[src/rtl/aes_byte_loader.sv]
// -----------------------------------------------------------------------------
// aes_byte_loader
//
// Purpose:
//   Collects a stream of bytes into a 4x4 AES state matrix (column-major
//   order) and presents it, together with a 4x4 key matrix, to a cipher core
//   through a valid/ready handoff. The loader alternates between two states:
//   FILL accepts 16 data bytes, FULL holds the block until the downstream
//   takes it. A full block therefore costs 17 cycles when neither side stalls.
//
// Optional feature (macro AES_LOADER_KEY_STREAM_EN):
//   undefined : key is loaded in parallel from key_in at the moment the 16th
//               data byte is accepted, and held until the next block completes.
//   defined   : key_in is removed; bytes tagged with in_is_key are written into
//               the key matrix through a separate wrapping 4-bit key counter.
//               Key bytes do not advance the data counter or the FSM, are only
//               taken in FILL, and the key matrix persists across blocks.
//
// Ports:
//   clk        in   rising-edge clock
//   rst        in   synchronous active-high reset
//   in_byte    in   [7:0] stream byte
//   in_valid   in   in_byte is valid
//   in_ready   out  loader accepts a byte this cycle (registered)
//   key_in     in   [3:0][3:0][7:0] parallel key, [row][col] (macro undefined)
//   in_is_key  in   in_byte is a key byte (macro defined)
//   data       out  [3:0][3:0][7:0] assembled state matrix, [row][col]
//   key        out  [3:0][3:0][7:0] key matrix, [row][col]
//   out_valid  out  data/key hold a complete block (registered)
//   out_ready  in   downstream consumes the block
// -----------------------------------------------------------------------------
module aes_byte_loader (
  input  logic                  clk,
  input  logic                  rst,
  input  logic [7:0]            in_byte,
  input  logic                  in_valid,
  output logic                  in_ready,
`ifdef AES_LOADER_KEY_STREAM_EN
  input  logic                  in_is_key,
`else
  input  logic [3:0][3:0][7:0]  key_in,
`endif
  output logic [3:0][3:0][7:0]  data,
  output logic [3:0][3:0][7:0]  key,
  output logic                  out_valid,
  input  logic                  out_ready
);

  localparam logic [0:0] FILL = 1'b0;
  localparam logic [0:0] FULL = 1'b1;

  logic [0:0] state;
  logic [3:0] cnt;
  logic       accept;
  logic       data_accept;

  // in_ready is only ever high in FILL, so no state qualifier is needed here.
  assign accept = in_valid & in_ready;

`ifdef AES_LOADER_KEY_STREAM_EN
  logic [3:0] kcnt;
  logic       key_accept;

  assign key_accept  = accept & in_is_key;
  assign data_accept = accept & ~in_is_key;

  // Key bytes land column-major like data bytes; kcnt wraps 15->0 on its own
  // and is independent of block boundaries.
  always_ff @(posedge clk) begin
    if (rst) begin
      kcnt <= 4'd0;
      key  <= '0;
    end else if (key_accept) begin
      key[kcnt[1:0]][kcnt[3:2]] <= in_byte;
      kcnt                      <= kcnt + 4'd1;
    end
  end
`else
  assign data_accept = accept;

  // The key is captured together with the last data byte so that data and
  // key always describe the same block while out_valid is high.
  always_ff @(posedge clk) begin
    if (rst) begin
      key <= '0;
    end else if (data_accept && (cnt == 4'd15)) begin
      key <= key_in;
    end
  end
`endif

  // Main FSM. in_ready and out_valid are registered copies of the next state,
  // so neither depends combinationally on in_valid or out_ready. During reset
  // both are held low; in_ready rises on the first edge after reset releases.
  always_ff @(posedge clk) begin
    if (rst) begin
      state     <= FILL;
      cnt       <= 4'd0;
      data      <= '0;
      in_ready  <= 1'b0;
      out_valid <= 1'b0;
    end else begin
      case (state)
        FILL: begin
          in_ready  <= 1'b1;
          out_valid <= 1'b0;
          if (data_accept) begin
            // Byte i goes to row i mod 4, column i div 4.
            data[cnt[1:0]][cnt[3:2]] <= in_byte;
            cnt                      <= cnt + 4'd1;
            if (cnt == 4'd15) begin
              state     <= FULL;
              in_ready  <= 1'b0;
              out_valid <= 1'b1;
            end
          end
        end
        FULL: begin
          in_ready  <= 1'b0;
          out_valid <= 1'b1;
          if (out_ready) begin
            state     <= FILL;
            in_ready  <= 1'b1;
            out_valid <= 1'b0;
          end
        end
        default: begin
          state     <= FILL;
          in_ready  <= 1'b0;
          out_valid <= 1'b0;
        end
      endcase
    end
  end

endmodule

[config.mk]
export PLATFORM = ihp-sg13g2
export DESIGN_NAME = aes_byte_loader
export DESIGN_NICKNAME = d
export VERILOG_FILES = /design/src/rtl/aes_byte_loader.sv
export SDC_FILE = /design/constraint.sdc
export NUM_CORES = 1
export LEC_CHECK = 0
export BUFFER_PORTS_ARGS = -buffer_cell sg13g2_buf_1
export CORE_UTILIZATION = 40
export DETAILED_ROUTE_END_ITERATION = 6
export PLACE_DENSITY = 0.67
export SLEW_MARGIN = 0
export SYNTH_ARGS = -nofsm -noshare
export SYNTH_HDL_FRONTEND = slang
export SYNTH_SLANG_ARGS = --single-unit
[constraint.sdc]
create_clock -name clk -period 1.2 [get_ports clk]
set_clock_uncertainty 0.2 [all_clocks]
set_input_delay 0.12 -clock clk [delete_from_list [all_inputs] [get_ports clk]]
set_output_delay 0.12 -clock clk [all_outputs]
set_load 0.03 [all_outputs]
# Word-level counts from Yosys, hierarchy flattened
# Cells that the tools add are included.
# word_totals
word_cells	60
output_inout_bits	258
in_bits	140
ff_bits	262
# op_classes
add_sub_neg	1
order_cmp	4
n_mux	13
n_bitwise	2
reduce_logical	4
eq_ne	1
# op_table
cell	n
$bwmux W128	1
$demux W32 S2	1
$mux W32	1
$demux W8 S2	1
$mux W8	1
$lt A2 B3 Y1 const B	2
$mux W1	6
$add A4 B1 Y4 const B	1
$eq A4 B4 Y1 const B	1
$ge A2 B1 Y1 const B	2
$pmux W1 S2	2
$logic_and A1 B1 Y1	3
$reduce_and A2 Y1	1
$and A1 B1 Y1	1
$not A1 Y1	1

# Longest topological paths before layout
# Gate-level depths: netlist (run 1).
# depth
depth_word	7
ltp_mapped	6
mapped_depth_nobuf	3

# Worst setup path before layout (run 1)
# No wires, ideal clock.
# synth_timing
kind	reg-to-reg
start	register in_ready
end	register data[104] (netlist bit)
setup_ps	122
path_buffers	2
arrival_time_ps	964
path_stages_with_launch	6
path_slack_ps	-87
t_required_ps	878
period_less_slack_ps	1287
cell_sequence	dfrbpq_1 -> nand3_1 -> buf_4 -> nor4_2 -> buf_4 -> mux2_1
# synth_between
elab_chain_len	2
# synth_lines
item	line	rtl
start: declaration	37	output logic in_ready,
start signal: assignment	100	in_ready <= 1'b0;
start signal: assignment	105	in_ready <= 1'b1;
start signal: assignment	113	in_ready <= 1'b0;
$and A1 B1 Y1	58	assign accept = in_valid & in_ready;
$reduce_and A2 Y1 (no line)	n/a	
end signal: indexed assignment	109	data[cnt[1:0]][cnt[3:2]] <= in_byte;
end: declaration	43	output logic [3:0][3:0][7:0] data,
# Every way passes these cells.
# A chain may end at the register's enable or synchronous reset.

# Worst setup path in the final report (run 1)
# layout_timing
start	register cnt[2]
end	register data[19] (netlist bit)
# layout_between
elab_chain_len	7
word_cells_on_any_way	8
cone_classes	order compare: 2; mux: 5; reduce/logical: 1
# layout_lines
item	line	rtl
start: declaration	53	logic [3:0] cnt;
start signal: assignment	110	cnt <= cnt + 4'd1;
$lt A2 B3 Y1 (implied by the code) or $ge A2 B1 Y1 (tied branches)	109	
$logic_and A1 B1 Y1 (implied by the code)	109	
$mux W8 (implied by the code)	109	
$demux W8 S2 *	109	
$mux W32 (implied by the code) *	109	
$demux W32 S2 *	109	
$bwmux W128 *	109	
# Mark *: on every way between the ends. The rest lies on a longest branch, timed or not.

==> flow_summary.toml, run 1 <==
[cells_and_area]
fin_area_mm2 = 0.0338
final_core_util = 0.606
nNetsFinal = 2125
antenna_cells = 0
fillers = 2693
syn_to_final_growth_pct = 48.6
layout.area.seq_mm2 = 0.0128
multi_input_area_mm2 = 0.00877
drive_above_1_share = 0.0959
fin_cells = 1991

[setup_path]
r2r_setup_slack_ps = -80
path_cells = "buf_2 -> nand2b_2 -> buf_1 -> or4_1 -> buf_4 -> mux2_1"
required_ps = 1190
critPathBufInv = 3
critPathMaxFanout = 5
reg2reg_to = "data[19]"
r2r-start = "cnt[2]"
rr_worst_depth = 6
cpPeakStageDelay_ps = 230
criticalPathCategory = "reg -> reg"
crit_family = "simple AND/OR/NAND/NOR gates"
start_kind = "flop"
crit_arrival_ps = 1270
worst_setup_path_end_kind = "flop"
slowest_stage = "or4_1"

[yosys]
ys.flop_type = "dfrbpq_1"
synth_largest_area_cell = "dfrbpq_1"
synthTopCellsByCount = "nor2b_1 (393), dfrbpq_1 (262), mux2_1 (258)"
synth_top_area_share = 0.565
yosys-top-cells-area = "dfrbpq_1 (56%), mux2_1 (21%), nor2b_1 (16%)"
synth_area_per_cell_um2 = 21.5
synth.most_common_cell = "nor2b_1"
seq_area_frac_synth = 0.565
syn_area_mm2 = 0.0227
yosysWarnings = 1
synthDistinctLibCells = 26
ys_seq_elements = 262
synth_cells = 1056

[min_path]
hold_class = "in -> reg"
holdPathStages = 4
whs_endpoint = "data[68]"
holdCritStartpoint = "in_byte[4]"

[floorplanning]
die_w_um = 273
row_count = 62
io_pins = 398
die_y_um = 273
taps = 0
die_area_mm2 = 0.0748
core_mm2 = 0.0558
initial_core_util = 0.407

[timing]
finalCritPeriodShare = 1.06
finalCriticalPeriod_ps = 1280
setup_viol = 155
holdWs_ps = 38.5
worst_slack_ps = -76.9
finalHoldViolations = 0
relSlewSlack = 0.870
max_freq_mhz = 783
rsz0062_at_grt = "true"
drv_fanout = 0
worst_pin_slew_ps = 327
slew_viol_final = 0

[placed_design]
gp_congestion = 0.599
portBuffers = 397
dpl.cell_count = 1794
place_area_mm2 = 0.0288
dpl.hpwl_um = 42200

[global_routing]
grt_max_degree = 9
antenna_found_initial = 0
overflow = 0
grt_pass1_wl_um = 81500
gr-usage-all-layers = 0.0951
grt_pass1_vias = 10900

[routing]
wl_um = 56000
drt_iter0_drc = 414
num_vias = 9830
ant_nets = 0
drt-pass1-iter-count = 4
routedWlPerCell_um = 28.1
vias_per_cell = 4.94
drc = 0

[clock_tree]
cts.sinks = 262
clk_path_buf_depth = 3
cts_tree = "done"
cts_root_buf = "buf_8"
numCtsBuffers = 42
clock_latency_ps = 300
htreeDepth = 3
cts.clk_slew.worst_paths_ps = 30

[job]
cap_violations = 0

[power_and_ir_drop]
ir_worst_vdd_mv = 10.0
power_leakage_nw = 1670
power_density_mw_per_mm2 = 623

[run_status]
violations = "negative setup slack"
status = "finished with violations"
==> worst max path at each step <==
stage,slack (ps),cells after the start,from,end
6_report,-80,6,cnt[2],data[19]
5_1_grt,-110,7,in_ready,key[48]
4_1_cts,-60,6,cnt[3],data[59]
3_5_place_dp,-380,7,in_valid,key[63]
3_3_place_gp,-170,6,in_valid,key[12]
2_1_floorplan,5,5,state,data[72]
==> power breakdown <==
group,switching [mW],total (mW),internal (mW)
sequential,0.00964,11.9,11.9
clock,2.68,8.06,5.38
combinational,0.495,1.11,0.610
total,3.19,21.0,17.9
==> layer usage <==
layer | GRT usage | wire length (um)
Metal2 | 0.216 | 28000
Metal4 | 0.000632 | 601
Metal3 | 0.168 | 27400
Metal5 | 0 | 0
==> placed cells by master (no fill, tap or decap) <==
cell type,count
buf_1,466
nor2b_1,393
tiehi,262
mux2_1,258
dfrbpq_1,256
dlygate4sd3_1,133
buf_8,68
buf_16,57
buf_2,35
buf_4,12
or4_1,7
nor4_2,7
dfrbpq_2,6
nor2_1,4
nand3_1,3
inv_1,3
nand3b_1,2
or3_1,2
or2_1,2
nand2b_1,2
inv_2,2
and3_1,2
a21oi_1,2
nor2_2,1
nor3_2,1
nand2b_2,1
nand2_2,1
nor3_1,1
o21ai_1,1
xor2_1,1
==> through the flow <==
stage          power [mW]  worst slack [ps]  setup TNS [ps]
4_1_cts              21.1             -60.0           -4020
3_5_place_dp         12.8              -382          -29750
6_report             21.0             -76.9           -5110
3_3_place_gp         12.8              -168          -26620
2_1_floorplan        12.4              5.12               0
5_1_grt              21.5              -114          -17220
==> tightest hold or removal path, cell delays in order <==
cell,delay [ps]
buf_1,60
nor2b_1,80
buf_1,110
mux2_1,130
==> final cells by class <==
type,count,area share
inverters,4,0.000698
clock buffers,49,0.0600
clock inverters,1,0.000215
repair buffers,722,0.243
multi-input cells,691,0.260
flip-flops and latches,262,0.380
tie cells,262,0.0563
==> cell families after synthesis <==
| group | count (synthesis) | share of synthesized area |
|---|---|---|
| compound gates | 3 | 0.00120 |
| mux | 258 | 0.206 |
| xor+xnor | 1 | 0.000638 |
| simple gates | 429 | 0.176 |
| buf+inv | 102 | 0.0509 |
| other cells | 1 | 0.000319 |
| flops | 262 | 0.565 |
==> flip-flops by register name (all words and copies together) (netlist names) <==
name	flops
state	1
cnt	4
key	128
data	128
in_ready	1
==> what timing repair did <==
| action | 4_1_cts | 5_1_grt |
|---|---|---|
| setup buffers | 6 | 9 |
| setup endpoints to repair | 240 | 259 |
| hold buffers | 133 | 0 |
| endpoints found under the hold margin | 135 | 0 |
| pin swaps | 6 | 7 |
| resized for setup | 36 | 26 |
Power figures use the tool's default switching activity.
==> run 2, diff against run 1 <==
- TNS_END_PERCENT: unset -> 20
==> run 2 against run 1 <==
  * The flow still finishes with violations (negative setup slack)
  * Sequential power about the same
  * Fmax up 2.4%
  * Power down 0.11%
  * Combinational power about the same
  * Critical path type unchanged
  * Critical endpoint is now key[93]
==> flow_summary.toml, run 2 (synthesis results as in run 1) <==
[setup_path]
worst_setup_path_end_kind = "flop"
required_ps = 1180
criticalPathCategory = "reg -> reg"
crit_arrival_ps = 1230
start_kind = "flop"
critPathMaxFanout = 7
rr_worst_depth = 6

[routing]
num_vias = 9978
routedWlPerCell_um = 27.7
drt_iter0_drc = 459
drt-pass1-iter-count = 4
ant_nets = 0
vias_per_cell = 5.00
wl_um = 55300
drc = 0

[cells_and_area]
antenna_cells = 0
syn_to_final_growth_pct = 47.8
fin_area_mm2 = 0.0336
layout_common_cells = "buf_1 (478), nor2b_1 (393), tiehi (262), mux2_1 (258), dfrbpq_1 (258)"
nNetsFinal = 2131
drive_above_1_share = 0.0901
final_common_cell = "buf_1"
top_regs = "data x128, key x128, cnt x4"

[timing]
relSlewSlack = 0.865
worst_pin_slew_ps = 339
setup_viol = 145
rsz0062_at_grt = "true"
drv_fanout = 0
slew_viol_final = 0
finalCriticalPeriod_ps = 1250
finalCritPeriodShare = 1.04
max_freq_mhz = 802
finalHoldViolations = 0
fin_tns_setup_ps = -3280
worst_slack_ps = -47.6
holdWs_ps = 31.8

[floorplanning]
taps = 0
io_pins = 398
initial_core_util = 0.407
die_w_um = 273
row_count = 62
die_y_um = 273
core_mm2 = 0.0558
die_area_mm2 = 0.0748

[placed_design]
place_area_mm2 = 0.0288
portBuffers = 397
dpl.hpwl_um = 41400
gp_congestion = 0.611

[global_routing]
grt_pass1_vias = 10800
overflow = 0
antenna_found_initial = 0
grt_pass1_wl_um = 81300
gr-usage-all-layers = 0.0943
grt_max_degree = 9

[clock_tree]
cts.clk_slew.worst_paths_ps = 30
cts_root_buf = "buf_8"
htreeDepth = 3
clk_path_buf_depth = 3
clock_latency_ps = 300
cts.sinks = 262
cts_tree = "done"
numCtsBuffers = 42

[power_and_ir_drop]
power_leakage_nw = 1670
power_density_mw_per_mm2 = 625
ir_worst_vdd_mv = 10.2

[min_path]
hold_class = "in -> reg"
holdPathStages = 4

[run_status]
status = "finished with violations"
violations = "negative setup slack"

[job]
cap_violations = 0
## run 2: changes by cell type in the layout (fill, tap and decap cells not counted), sizes merged
cell	change
buf	+3
dlygate4sd3	+3
## run 2: timing repair
item                                    in CTS  in global routing
pin swaps                                    4                  8
hold buffers                               135                  1
setup buffers                                6                 10
gates resized for setup                     35                 22
endpoints found under the hold margin      149                  1
endpoints found under the setup margin     227                245
## run 2: cell type report
class / count / area (um2)
Clock inverter: 1 / 7.26
Inverter: 4 / 27.2
Fill cell: 2774 / 22200
Timing Repair Buffer: 728 / 8030
Clock buffer: 49 / 2030
Sequential cell: 262 / 12800
Tie cell: 262 / 1900
Multi-Input combinational cell: 691 / 8770
## run 2: stage by stage
stage	total power, mW	worst slack, ps	utilization	instances
after CTS	21.1	-64.8	0.597	1987
after global placement	12.8	-140	0.515	1790
after global routing	21.5	-110	0.602	1997
final	21.0	-47.6	0.602	1997
after detailed placement	12.8	-251	0.515	1796
after floorplan	12.4	-7.18	-	1317
## run 2: metal layers
layer   vias up  GRT usage  wire length, um
Metal2     4555      0.228            29500
Metal5        -          0                0
Metal1     5286          -                -
Metal3      137      0.155            24900
Metal4        0   0.000689              876
## run 2: worst max-delay path, cell delays in order (launching register included)
cell,delay [ps]
dfrbpq_1,180
nand3_1,130
nor2_2,130
buf_8,130
buf_16,90
buf_2,90
mux2_1,160
## run 2: path summary, 6_finish.rpt
kind                    from  endpoint  slack [ps]
setup / recovery      cnt[0]   key[93]         -50
hold / removal    in_byte[7]  data[63]          30
setup reg to reg      cnt[0]   key[93]         -50
hold reg to reg     data[28]  data[28]         180
## run 2: where the power goes
| group | internal (mW) | total (mW) | switching [mW] |
|---|---|---|---|
| clock | 5.38 | 8.03 | 2.65 |
| combinational | 0.616 | 1.11 | 0.495 |
| sequential | 11.9 | 11.9 | 0.00905 |
==> run 3, diff against run 2 <==
==> constraint.sdc (replaced) <==
create_clock -name clk -period 1.2 [get_ports clk]
set_clock_uncertainty 0.2 [all_clocks]
set_input_delay 0.24 -clock clk [delete_from_list [all_inputs] [get_ports clk]]
set_output_delay 0.24 -clock clk [all_outputs]
set_load 0.03 [all_outputs]
==> run 3 against run 2 <==
  * Power increased by 0.31%
  * Fmax down 1.7%
  * Sequential share of layout area down 0.62 points
  * Via count up 0.56%
  * Sequential power about the same
  * The run still ends with negative setup slack unresolved
  * Critical endpoint is now key[74]
==> flow_summary.toml, run 3 (synthesis results as in run 1) <==
[timing]
worst_slack_ps = -68.8
setup_viol = 200
worst_pin_slew_ps = 207
relSlewSlack = 0.917
max_freq_mhz = 788
drv_fanout = 0
finalCritPeriodShare = 1.06
slew_viol_final = 0
rsz0062_at_grt = "true"
finalCriticalPeriod_ps = 1270
holdWs_ps = 22.1
fin_tns_setup_ps = -6950
finalHoldViolations = 0

[global_routing]
grt-busiest-layer = "Metal2"
gr-usage-all-layers = 0.0957
overflow = 0
grt_pass1_vias = 10800
grt_pass1_wl_um = 82000
antenna_found_initial = 0
use_metal2 = 0.234
grt_use_metal4 = 0.00258
grt_use_metal3 = 0.154
grt_max_degree = 9

[cells_and_area]
final_common_cell = "buf_1"
syn_to_final_growth_pct = 50.3
nNetsFinal = 2128
fin_cells = 1994
antenna_cells = 0
fin_area_mm2 = 0.0342
layout_common_cells = "buf_1 (459), nor2b_1 (393), tiehi (262), mux2_1 (258), dfrbpq_1 (258)"
final_core_util = 0.612
top_regs = "data x128, key x128, cnt x4"
drive_above_1_share = 0.103

[setup_path]
critPathBufInv = 3
cpPeakStageDelay_ps = 190
path_cells = "nand3_1 -> nor2_2 -> buf_8 -> buf_16 -> buf_16 -> mux2_1"
slowest_stage = "dfrbpq_2"
crit_arrival_ps = 1250
start_kind = "flop"
crit_family = "buffers and inverters"
critPathMaxFanout = 7
criticalPathCategory = "reg -> reg"
cp_common_cell = "buf_16"
worst_setup_path_end_kind = "flop"
required_ps = 1180

[placed_design]
dpl.hpwl_um = 41700
gp_congestion = 0.617
dpl.cell_count = 1808
pre_cts_ws_ps = -334
place_area_mm2 = 0.0292
portBuffers = 397

[min_path]
hold_class = "in -> reg"

[clock_tree]
htreeDepth = 3
cts_root_buf = "buf_8"
cts.sinks = 262
clock_latency_ps = 300
numCtsBuffers = 42
cts_tree = "done"
clk_path_buf_depth = 3
cts.clk_slew.worst_paths_ps = 30

[routing]
vias_per_cell = 5.03
wl_um = 56100
ant_nets = 0
wl_metal4_um = 1380
routedLengthmetal2_um = 30000
drt_iter0_drc = 455
num_vias = 10000
wl_metal3_um = 24800
routedWlPerCell_um = 28.2
drc = 0
drt-pass1-iter-count = 4

[job]
cap_violations = 0

[power_and_ir_drop]
power_density_mw_per_mm2 = 617
power_leakage_nw = 1660
p_total_mw = 21.1
ir_worst_vdd_mv = 12.7

[run_status]
violations = "negative setup slack"
status = "finished with violations"

[floorplanning]
die_y_um = 273
row_count = 62
core_mm2 = 0.0558
die_area_mm2 = 0.0748
taps = 0
die_w_um = 273
initial_core_util = 0.407
io_pins = 398
[run 3: changes by cell type in the layout (fill, tap and decap cells not counted), moves of 3 or more]
cell           change
buf_1             -19
dlygate4sd3_1     -11
buf_4              -3
buf_16             +7
buf_2              -5
buf_8             +28
[run 3: timing repair]
action / CTS / global route
resized for setup: 63 / 20
hold buffers: 123 / 2
setup buffers: 11 / 1
pin swaps: 6 / 6
endpoints found under the setup margin: 225 / 256
endpoints found under the hold margin: 124 / 2
[run 3: where the power goes]
group | total (mW) | switching (mW) | internal (mW)
sequential | 11.9 | 0.00946 | 11.9
clock | 8.06 | 2.68 | 5.38
combinational | 1.15 | 0.501 | 0.649
[run 3: area by class of cell]
type | count | area (um2)
Tie cell | 262 | 1900
Sequential cell | 262 | 12800
Timing Repair Buffer | 725 | 8600
Clock inverter | 1 | 7.26
Inverter | 4 | 27.2
Clock buffer | 49 | 2030
Fill cell | 2681 | 21600
Multi-Input combinational cell | 691 | 8760
[run 3: worst paths after layout]
| check | startpoint | end | slack [ps] | cells after the start |
|---|---|---|---|---|
| max reg2reg | cnt[2] | key[74] | -70 | 6 |
| min reg2reg | key[95] | key[95] | 180 | 2 |
| min | key_in[87] | key[87] | 20 | 3 |
| max | cnt[2] | key[74] | -70 | 6 |
[run 3: per-layer routing]
metal / part of all wire / vias up
Metal5: 0 / -
Metal4: 0.025 / 0
Metal3: 0.44 / 170
Metal2: 0.53 / 4585
Metal1: - / 5279
[run 3: worst min-delay path: stages]
cell	delay (ps)
buf_1	60
nor2b_1	70
mux2_1	110
